File: src/rtl/instruction_encoder.sv
// instruction_encoder: packs decoded instruction fields into instruction words
// and streams them into instruction memory through a registered write port.
// A session opened by start and closed by finish writes at most DEPTH words,
// starting at BASEADDRESS and wrapping modulo the memory address space.
module instruction_encoder #(
  parameter int INSTRUCTIONWIDTH = 16,
  parameter int OPCODEWIDTH      = 4,
  parameter int ADDRESSWIDTH     = 4,
  parameter int MEMADDRWIDTH     = 8,
  parameter int DEPTH            = 256,
  parameter int BASEADDRESS      = 0
) (
  input  logic                        clock,
  input  logic                        reset,
  input  logic                        start,
  input  logic                        finish,
  input  logic                        inValid,
  output logic                        inReady,
  input  logic                        immFormat,
  input  logic [OPCODEWIDTH-1:0]      opcode,
  input  logic [ADDRESSWIDTH-1:0]     rd,
  input  logic [ADDRESSWIDTH-1:0]     rs1,
  input  logic [ADDRESSWIDTH-1:0]     rs2,
  input  logic [7:0]                  imm,
  output logic                        memWriteEnable,
  output logic [MEMADDRWIDTH-1:0]     memAddress,
  output logic [INSTRUCTIONWIDTH-1:0] memData,
  output logic [MEMADDRWIDTH:0]       wordCount,
  output logic                        busy,
  output logic                        full,
  output logic                        done,
  output logic                        error
);

  localparam logic [MEMADDRWIDTH-1:0] BASE_A  = MEMADDRWIDTH'(BASEADDRESS);
  localparam logic [MEMADDRWIDTH:0]   DEPTH_C = (MEMADDRWIDTH+1)'(DEPTH);

  typedef enum logic [1:0] {
    IDLE = 2'd0,
    RUN  = 2'd1,
    FULL = 2'd2,
    DONE = 2'd3
  } state_t;

  state_t                      state_q;
  logic [MEMADDRWIDTH-1:0]     ptr_q;
  logic [MEMADDRWIDTH:0]       count_q;
  logic                        we_q;
  logic [MEMADDRWIDTH-1:0]     addr_q;
  logic [INSTRUCTIONWIDTH-1:0] data_q;
  logic                        error_q;
  logic                        ready_q;
  logic                        busy_q;
  logic                        full_q;
  logic                        done_q;

  logic                        accept;
  logic [INSTRUCTIONWIDTH-1:0] word_d;

  // ready_q is only set in RUN, where the count is always below DEPTH
  assign accept = inValid && ready_q;

  // Pack the field bundle into the selected instruction format
  always_comb begin
    word_d = '0;
    if (immFormat) begin
      word_d = INSTRUCTIONWIDTH'({opcode, rd, imm});
    end else begin
      word_d = INSTRUCTIONWIDTH'({opcode, rd, rs2, rs1});
    end
  end

  // Session FSM, write port, counters and registered status flags
  always_ff @(posedge clock) begin
    if (!reset) begin
      state_q <= IDLE;
      ptr_q   <= BASE_A;
      count_q <= '0;
      we_q    <= 1'b0;
      addr_q  <= BASE_A;
      data_q  <= '0;
      error_q <= 1'b0;
      ready_q <= 1'b0;
      busy_q  <= 1'b0;
      full_q  <= 1'b0;
      done_q  <= 1'b0;
    end else begin
      we_q <= accept;
      if (accept) begin
        addr_q <= ptr_q;
        data_q <= word_d;
        ptr_q  <= ptr_q + 1'b1;
        if (count_q != DEPTH_C) begin
          count_q <= count_q + 1'b1;
        end
      end
      // Offering a bundle while not ready is an overrun or an out-of-session write
      if (inValid && !ready_q) begin
        error_q <= 1'b1;
      end
      case (state_q)
        IDLE: begin
          if (start) begin
            state_q <= RUN;
            ptr_q   <= BASE_A;
            count_q <= '0;
            error_q <= 1'b0;
            ready_q <= 1'b1;
            busy_q  <= 1'b1;
          end
        end
        RUN: begin
          // finish wins over filling up; a same-cycle accept is still written
          if (finish) begin
            state_q <= DONE;
            ready_q <= 1'b0;
            busy_q  <= 1'b0;
            done_q  <= 1'b1;
          end else if (accept && ((count_q + 1'b1) == DEPTH_C)) begin
            state_q <= FULL;
            ready_q <= 1'b0;
            full_q  <= 1'b1;
          end
        end
        FULL: begin
          if (finish) begin
            state_q <= DONE;
            busy_q  <= 1'b0;
            full_q  <= 1'b0;
            done_q  <= 1'b1;
          end
        end
        DONE: begin
          state_q <= IDLE;
          done_q  <= 1'b0;
        end
        default: begin
          state_q <= IDLE;
          ready_q <= 1'b0;
          busy_q  <= 1'b0;
          full_q  <= 1'b0;
          done_q  <= 1'b0;
        end
      endcase
    end
  end

  assign inReady        = ready_q;
  assign memWriteEnable = we_q;
  assign memAddress     = addr_q;
  assign memData        = data_q;
  assign wordCount      = count_q;
  assign busy           = busy_q;
  assign full           = full_q;
  assign done           = done_q;
  assign error          = error_q;

endmodule

File: config.mk
export PLATFORM = ihp-sg13g2
export DESIGN_NAME = instruction_encoder
export DESIGN_NICKNAME = d
export VERILOG_FILES = /design/src/rtl/instruction_encoder.sv
export SDC_FILE = /design/constraint.sdc
export NUM_CORES = 1
export LEC_CHECK = 0
export ABC_AREA = 0
export BUFFER_PORTS_ARGS = -buffer_cell sg13g2_buf_4
export CAP_MARGIN = 20
export CORE_MARGIN = 35
export CORE_UTILIZATION = 30
export CTS_BUF_LIST = sg13g2_buf_8
export CTS_CLUSTER_DIAMETER = 60
export DETAILED_ROUTE_END_ITERATION = 16
export GPL_TIMING_DRIVEN = 0
export PLACE_DENSITY = 0.55
export REMOVE_ABC_BUFFERS = 1
export SYNTH_ARGS = -nofsm -noshare
export SYNTH_HDL_FRONTEND = slang
export SYNTH_SLANG_ARGS = --single-unit
File: constraint.sdc
create_clock -name clock -period 1.1 [get_ports clock]
set_input_delay 0.165 -clock clock [delete_from_list [all_inputs] [get_ports clock]]
set_output_delay 0.165 -clock clock [all_outputs]
set_load 0.03 [all_outputs]
File: ihp-sg13g2_excerpts/config.mk
# Some lines of ihp-sg13g2/config.mk
# The design's config.mk overrides what is set with ?=.
export DONT_USE_CELLS += \
sg13g2_lgcp_1 \
sg13g2_sighold \
sg13g2_slgcp_1 \
sg13g2_dfrbp_2
export MIN_ROUTING_LAYER    ?= Metal2
export MAX_ROUTING_LAYER    ?= Metal5
File: ihp-sg13g2_excerpts/tech.lef
# Some lines of ihp-sg13g2/lef/sg13g2_tech.lef
LAYER Metal1
  TYPE ROUTING ;
  DIRECTION HORIZONTAL ;
  PITCH 0.42 ;
  WIDTH 0.16 ;
END Metal1
LAYER Metal2
  TYPE ROUTING ;
  DIRECTION VERTICAL ;
  PITCH 0.48 ;
  WIDTH 0.20 ;
END Metal2
LAYER Metal3
  TYPE ROUTING ;
  DIRECTION HORIZONTAL ;
  PITCH 0.42 ;
  WIDTH 0.20 ;
END Metal3
LAYER Metal4
  TYPE ROUTING ;
  DIRECTION VERTICAL ;
  PITCH 0.48 ;
  WIDTH 0.20 ;
END Metal4
LAYER Metal5
  TYPE ROUTING ;
  DIRECTION HORIZONTAL ;
  PITCH 0.42 ;
  WIDTH 0.20 ;
END Metal5
# Some lines of ihp-sg13g2/lef/sg13g2_stdcell.lef
SITE CoreSite
  CLASS CORE ;
  SIZE 0.48 BY 3.78 ;
END CoreSite
File: ihp-sg13g2_excerpts/setRC.tcl
# Some lines of ihp-sg13g2/setRC.tcl
# kohm/um and pF/um, for estimates until the routed wires are extracted.
set_layer_rc -layer Metal2 -resistance 2.53519E-03 -capacitance 1.69121E-04
set_layer_rc -layer Metal3 -resistance 1.54329E-03 -capacitance 1.82832E-04
set_layer_rc -layer Metal4 -resistance 6.31424E-04 -capacitance 1.66454E-04
set_layer_rc -layer Metal5 -resistance 6.84051E-04 -capacitance 8.57431E-05
set_wire_rc -signal -resistance 2.07259E-03 -capacitance 1.73072E-04
set_wire_rc -clock -resistance 2.48603E-03 -capacitance 1.44812E-04
File: ihp-sg13g2_excerpts/cells.lib
/* Excerpt of the cell library that the flow read, with its values unchanged. It holds, for a
   selection of cell families, the type with the most instances after synthesis. It also covers part
   of the worst setup path after layout. Some of that path's arcs have their delay table, in full.
   Other cells, attributes and tables are omitted. */
/* ihp-sg13g2/lib/sg13g2_stdcell_typ_1p20V_25C.lib */
library (sg13g2_stdcell_typ_1p20V_25C) {
  delay_model : table_lookup;
  capacitive_load_unit (1,pf);
  leakage_power_unit : "1pW";
  time_unit : "1ns";
  voltage_unit : "1V";
  nom_temperature : 25;
  nom_voltage : 1.2;
  operating_conditions (sg13g2_stdcell_typ_1p20V_25C) {
    process : 1;
    temperature : 25;
    voltage : 1.2;
  }
  lu_table_template (TIMING_DELAY_7x7ds1) {
    variable_1 : input_net_transition;
    variable_2 : total_output_net_capacitance;
  }
  cell (sg13g2_a21oi_1) {
    area : 9.072;
    cell_leakage_power : 114.477;
    pin (Y) {
      direction : "output";
      function : "!((A1*A2)+B1)";
    }
    pin (A1) {
      direction : "input";
      capacitance : 0.00301392;
    }
    pin (A2) {
      direction : "input";
      capacitance : 0.00304949;
    }
    pin (B1) {
      direction : "input";
      capacitance : 0.00287829;
    }
  }
  cell (sg13g2_dfrbpq_1) {
    area : 48.9888;
    cell_leakage_power : 510.516;
    pin (Q) {
      direction : "output";
      function : "IQ";
    }
    pin (CLK) {
      direction : "input";
      capacitance : 0.00276968;
    }
    pin (D) {
      direction : "input";
      capacitance : 0.00141962;
    }
    pin (RESET_B) {
      direction : "input";
      capacitance : 0.00508666;
    }
    ff (IQ,IQN) {
      clear : "RESET_B'";
      clocked_on : "CLK";
      next_state : "D";
    }
  }
  cell (sg13g2_nand2_1) {
    area : 7.2576;
    cell_leakage_power : 81.2456;
    pin (Y) {
      direction : "output";
      function : "!(A*B)";
    }
    pin (A) {
      direction : "input";
      capacitance : 0.00288593;
    }
    pin (B) {
      direction : "input";
      capacitance : 0.00297812;
    }
  }
  cell (sg13g2_nand3b_1) {
    area : 12.7008;
    pin (Y) {
      direction : "output";
      function : "!(!A_N*B*C)";
      timing () {
        related_pin : "C";
        timing_sense : negative_unate;
        timing_type : combinational;
        cell_fall (TIMING_DELAY_7x7ds1) {
          index_1 ("0.0186, 0.0966, 0.174, 0.3294, 0.6408, 1.263, 2.5074");
          index_2 ("0.001, 0.0234, 0.039, 0.0648, 0.108, 0.18, 0.3");
          values ( \
            "0.0602347, 0.196311, 0.289526, 0.443685, 0.701302, 1.13078, 1.84671", \
            "0.0852217, 0.226951, 0.320666, 0.475036, 0.733121, 1.16292, 1.87931", \
            "0.10193, 0.253028, 0.347963, 0.502714, 0.761096, 1.19073, 1.90678", \
            "0.125252, 0.297875, 0.3982, 0.556315, 0.81563, 1.24579, 1.96327", \
            "0.156048, 0.372453, 0.48493, 0.655241, 0.923731, 1.35708, 2.07363", \
            "0.194118, 0.488339, 0.623842, 0.820704, 1.115, 1.57035, 2.29791", \
            "0.252543, 0.653643, 0.835225, 1.07949, 1.42691, 1.93549, 2.71271" \
          );
        }
      }
    }
    pin (A_N) {
      direction : "input";
      capacitance : 0.00222256;
    }
    pin (B) {
      direction : "input";
      capacitance : 0.00297309;
    }
    pin (C) {
      direction : "input";
      capacitance : 0.00298984;
    }
  }
  cell (sg13g2_nor2_1) {
    area : 7.2576;
    cell_leakage_power : 82.9235;
    pin (Y) {
      direction : "output";
      function : "!(A+B)";
    }
    pin (A) {
      direction : "input";
      capacitance : 0.00304068;
    }
    pin (B) {
      direction : "input";
      capacitance : 0.00291906;
    }
  }
  cell (sg13g2_nor4_2) {
    area : 21.7728;
    pin (Y) {
      direction : "output";
      function : "!(A+B+C+D)";
      timing () {
        related_pin : "C";
        timing_sense : negative_unate;
        timing_type : combinational;
        cell_rise (TIMING_DELAY_7x7ds1) {
          index_1 ("0.0186, 0.0966, 0.174, 0.3294, 0.6408, 1.263, 2.5074");
          index_2 ("0.001, 0.0468, 0.078, 0.1296, 0.216, 0.36, 0.6");
          values ( \
            "0.0914896, 0.366506, 0.550948, 0.855455, 1.36546, 2.2153, 3.6316", \
            "0.115165, 0.392629, 0.577629, 0.883228, 1.39341, 2.24354, 3.6603", \
            "0.13108, 0.416917, 0.602156, 0.908036, 1.41844, 2.26848, 3.6865", \
            "0.153907, 0.466131, 0.653109, 0.959166, 1.47017, 2.32141, 3.73868", \
            "0.184139, 0.555214, 0.753106, 1.06475, 1.57717, 2.42881, 3.84633", \
            "0.230443, 0.693614, 0.92144, 1.25852, 1.78741, 2.64101, 4.05772", \
            "0.308915, 0.898428, 1.17894, 1.57503, 2.16212, 3.05847, 4.48963" \
          );
        }
      }
    }
    pin (A) {
      direction : "input";
      capacitance : 0.00575888;
    }
    pin (B) {
      direction : "input";
      capacitance : 0.00571716;
    }
    pin (C) {
      direction : "input";
      capacitance : 0.00567206;
    }
    pin (D) {
      direction : "input";
      capacitance : 0.00553397;
    }
  }
}
After elaboration in Yosys (flattened, before gate mapping)

Cells that the tools add are included.

Register bits after elaboration: 49
Bits of input ports: 30
Word-level logic and storage cells: 66

Add/sub/neg operators: 2
Eq/ne operators: 11
Multiplexer cells: 27
Reductions and logical operators: 15

Operators with widths:

| cell                                                                  | count |
|---|---|
| 9-bit 2-to-1 mux                                                      | 4 |
| 8-bit 2-to-1 mux                                                      | 4 |
| 1-bit 2-to-1 mux                                                      | 10 |
| 9-bit by 1-bit adder with 9-bit output, second input constant         | 1 |
| 9-bit equality test, second input constant                            | 1 |
| 9-bit != test, second input constant                                  | 1 |
| 3-bit AND reduction                                                   | 3 |
| 8-bit by 1-bit adder with 8-bit output, second input constant         | 1 |
| 2-bit 2-to-1 mux                                                      | 4 |
| 2-bit != test, second input constant                                  | 4 |
| 1-bit one-hot mux with 2 select lines                                 | 4 |
| 2-bit one-hot mux with 4 select lines                                 | 1 |
| 2-bit nonzero test                                                    | 4 |
| 2-bit equality test, second input constant                            | 2 |
| 4-bit AND reduction                                                   | 1 |
| 1-bit logical AND                                                     | 3 |
| 3-bit != test, second input constant                                  | 1 |
| 2-bit by 1-bit equality test with 1-bit output, second input constant | 1 |
| 2-bit logical NOT                                                     | 1 |
| 2-bit by 1-bit != test with 1-bit output, second input constant       | 1 |
| 2-bit AND reduction                                                   | 1 |
| 2-bit OR reduction                                                    | 1 |
| 1-bit logical NOT                                                     | 1 |

Longest topological paths before layout

Depth after elaboration: 6
Mapped depth: 6
Depth with buffers taken out: 4

Worst setup path before layout

No wires, ideal clock.

Kind: register to register
Start point: register count_q[0] (netlist: wordCount[0])
End point: register full_q (netlist: full)
Library setup time: 0.138 ns
Arrival: 1.024 ns
Setup slack: -0.062 ns
Stages on the path, launching flop included: 5
Path through: dfrbpq_1 -> nand4_1 -> nor4_2 -> nand3b_1 -> a221oi_1

Longest elaborated chain between the ends: 5

Ends and longest elaborated chain:

| what                                   | RTL line | RTL |
|---|---|---|
| from (decl)                            | 47       | `logic [MEMADDRWIDTH:0] count_q;` |
| from (signal assigned)                 | 94       | `count_q <= count_q + 1'b1;` |
| 9-bit by 1-bit adder with 9-bit output | 119      | `end else if (accept && ((count_q + 1'b1) == DEPTH_C)) begin` |
| 9-bit equality test                    | 119      |  |
| 1-bit logical AND                      | 119      |  |
| 2-bit != test (no line)                | --       |  |
| 4-bit AND reduction (no line)          | --       |  |
| to (signal assigned)                   | 122      | `full_q <= 1'b1;` |
| to (signal assigned)                   | 129      | `full_q <= 1'b0;` |
| to (signal assigned)                   | 141      | `full_q <= 1'b0;` |
| to (decl)                              | 54       | `logic full_q;` |

No other way between the ends.
A chain may end at the register's enable or synchronous reset.

Worst setup path in the final report

Start point: register ready_q (netlist: inReady)
End point: register full_q (netlist: full)

Longest elaborated chain between the ends: 4

Ends and longest elaborated chain:

| what                          | RTL line | RTL |
|---|---|---|
| from (decl)                   | 52       | `logic ready_q;` |
| from (signal assigned)        | 83       | `ready_q <= 1'b0;` |
| from (signal assigned)        | 108      | `ready_q <= 1'b1;` |
| from (signal assigned)        | 116      | `ready_q <= 1'b0;` |
| 1-bit logical AND             | 61       | `assign accept = inValid && ready_q;` |
| 1-bit logical AND             | 119      |  |
| 2-bit != test (no line)       | --       |  |
| 4-bit AND reduction (no line) | --       |  |

No other way between the ends.

The excerpt's cells in the synthesized netlist

Instances and area:

| cell                          | count | area (µm²) |
|---|---|---|
| dfrbpq_1                      | 49    | 2400.5 |
| nand2_1                       | 41    | 297.6 |
| nor2_1                        | 38    | 275.8 |
| a21oi_1                       | 21    | 190.5 |
| nor4_2                        | 1     | 21.8 |
| nand3b_1                      | 1     | 12.7 |
| types not in the excerpt (19) | 88    | 954.4 |
| total                         | 239   | 4153.2 |

Cell delays on the worst setup path of the routed design

Extracted parasitics: loads include the wires, and delays are computed at the effective capacitance, not at the whole load.

Kind: register to register
Clock arrival at the launching flip-flop: 0.1726 ns

Arc by arc:

| cell     | pins     | transitions  | wire delay to the input (ns) | slew at the input (ns) | load (pF) | arc delay (ns) | output arrival (ns) |
|---|---|---|---|---|---|---|---|
| dfrbpq_2 | CLK -> Q | rise -> rise | 0.0000                       | 0.0299                 | 0.0242    | 0.2091         | 0.3817 |
| nand4_1  | A -> Y   | rise -> fall | 0.0002                       | 0.0607                 | 0.0114    | 0.1557         | 0.5376 |
| nor4_2   | C -> Y   | fall -> rise | 0.0002                       | 0.1570                 | 0.0153    | 0.2162         | 0.7540 |
| nand3b_1 | C -> Y   | rise -> fall | 0.0003                       | 0.1912                 | 0.0075    | 0.1490         | 0.9033 |
| a221oi_1 | B2 -> Y  | fall -> rise | 0.0001                       | 0.0969                 | 0.0024    | 0.1486         | 1.0520 |

Arrival: 1.0520 ns
Required time: 1.1343 ns
Setup slack: 0.0823 ns

==> metrics.txt <==
Synth area leader dfrbpq_1; global-route wire length before repair 14.3 mm; Final Hold Viols 0; CP Cell Sequence nand4_1 > nor4_2 > nand3b_1 > a221oi_1; WS Path Type reg -> reg; Fillers 819; num rows 30; Layout Utilization 0.439; sequential area share after synthesis 0.578; slowest stage cell on the critical path nor4_2; CTS root buffer buf_8; die height 188 µm; # Taps 0; most frequent cell after synthesis dfrbpq_1; total clock sinks 49; Hold Crit Class in -> reg; Remaining DRCs 0; final WL 9.55 mm; hpwl dp 7.85 mm; synth cell count leaders 49 x dfrbpq_1, 41 x nand2_1, 38 x nor2_1; R2R setup slack 80 ps; outcome finished clean; Hold Path Stages 3; Worst Setup End Kind flip-flop; share of layout cells above drive strength 1 0.229; Worst R2R Start inReady; CTS H-tree lvls 3; routability cong. 0.545; Slew @ Worst Pin 206 ps; critical path depth 4; Clk Latency, worst-skew pair 170 ps; R2R cell count 4; PD cells 678 nW/µm²; Crit path largest cell delay 220 ps; grt total ovfl 0; DR vias 1896; Max Transition Viols Final 0; fmax 983 MHz; Worst Skew 1.34 ps; CTS tree done; dpl ws -221 ps; vias in the first global route 1990; cts hold-fix bufs 0; Initial DRT Pass Iterations 4; Max-Cap Viols 0; WHS Endpoint memData[9]; Cells after Synth 239; GRT Total Usage 0.0367; clock tree buffer depth 2; clk slew on worst S/H paths 30 ps; Buf+Inv Stages, Crit Path 0; max_slew headroom 0.918; Period minus WS final 1020 ps; Area growth, synth to finish 40.9%; Initial Utilization 0.311; setup slack after layout 82.3 ps; Startpoint Class flip-flop; number of DRC markers in iteration 0 45; Final ANT Viol Nets 0; Avg Cell Area, Syn 17.4 µm²; via-per-instance ratio 4.94; worst-path fanout max 6; Worst Path Arrival 1050 ps; delay-heaviest family, CP simple AND/OR/NAND/NOR gates; largest cells by area after synthesis dfrbpq_1 58%, nand2_1 7.2%, nor2_1 6.6%, a21oi_1 4.6%, mux2_1 3.5%; post-placement cell count 359; share of the synthesized area in the top cell type 0.578; initial antenna violation count 0; YS warnings 1; Die W 188 µm; Final setup viols 0; Num CTS Buffers 9; reg2reg end full; core area 13300 µm²; hold path start rd[1]; Seq cells post-synth 49; die area 35200 µm²; Peak VDD IR 15.0 mV; RSZ-0062 raised after global routing yes; Fin Hold WS 162 ps; ANT cells 0; final worst-path cycle share 0.925; predominant post-synthesis flop cell dfrbpq_1; leak pwr 498 nW; distinct cell type count after synthesis 25; Final Instance Count excl. Fillers 384; I/O Pins 69; largest net degree at the start of global routing 9; Syn Std Cell Area 4150 µm²; max-fanout violation count 0; CP required 1130 ps; nets 409; Routed WL per cell 24.9 µm; PortBufs 68
## cell type report
class / instances / area [µm²] / area share
flip-flops and latches: 49 / 2410 / 0.412
multi-input cells: 168 / 1610 / 0.275
repair buffers: 93 / 1180 / 0.201
tie cells: 49 / 356 / 0.0608
clock buffers: 9 / 212 / 0.0363
inverters: 9 / 49.0 / 0.00837
clock inverters: 7 / 38.1 / 0.00651
## cells in the final DEF (no fill, tap or decap), types with 5 or more instances in the layout
cell      netlist  final
buf_4           0     68
tiehi           1     49
dfrbpq_1       49     44
nand2_1        41     40
nor2_1         38     38
a21oi_1        21     21
buf_1          11     21
inv_1           9     16
nor3_1         12     12
xnor2_1        10     10
buf_8           0      9
mux2_1          8      8
nand4_1         6      6
xor2_1          6      6
dfrbpq_2        0      5
## registers in the layout, summed over array words and instances (netlist names), 2 cells and up
register,count
memAddress,8
memData,16
ptr_q,8
state_q,2
wordCount,9
## stage by stage
step / total power, mW / cell area, µm² / TNS (ps)
final: 3.97 / 5850 / 0
after global routing: 4.11 / 5850 / -16.2
after CTS: 4.01 / 5780 / -0.293
after detailed placement: 2.92 / 5520 / -1600
after global placement: 2.90 / 5400 / -11220
after floorplan: 2.72 / 4410 / -212
## timing repair
action	in CTS	in global routing
setup buffers	1	8
resized for setup	1	9
endpoints found under the hold margin	0	0
endpoints found under the setup margin	7	34
pin swaps	2	5
## layer usage
layer   global-route usage  vias up  wire length, µm
Metal5                   0        -                0
Metal4                   0        0               60
Metal3              0.0679       13             4840
Metal2              0.0797      815             4650
Metal1                   -     1068                -
## how the worst max path moves through the flow
stage / start / end / slack (ps)
after global placement: reset / ptr_q[4] / -340
after detailed placement: wordCount[0] / full / -220
after CTS: wordCount[0] / wordCount[8] / -0.3
after global routing: inReady / full / -10
after floorplan: wordCount[0] / full / -70
final: inReady / full / 80
## power breakdown
| part | switching, mW | internal, mW |
|---|---|---|
| logic | 0.203 | 0.168 |
| registers | 0.0276 | 2.50 |
| clock network | 0.453 | 0.621 |
| total | 0.684 | 3.29 |
## cells by family after synthesis
family	share of synthesized area
buf+inv	0.0332
xor+xnor	0.0559
compound gates	0.0690
flops	0.578
other cells	0.00175
simple gates	0.227
mux	0.0349
## worst min-delay path, cell delays in order
cell and delay [ps]:
buf_4 60, nand2_1 30, a21oi_1 50
No activity file was read; power rests on OpenSTA's default activity.
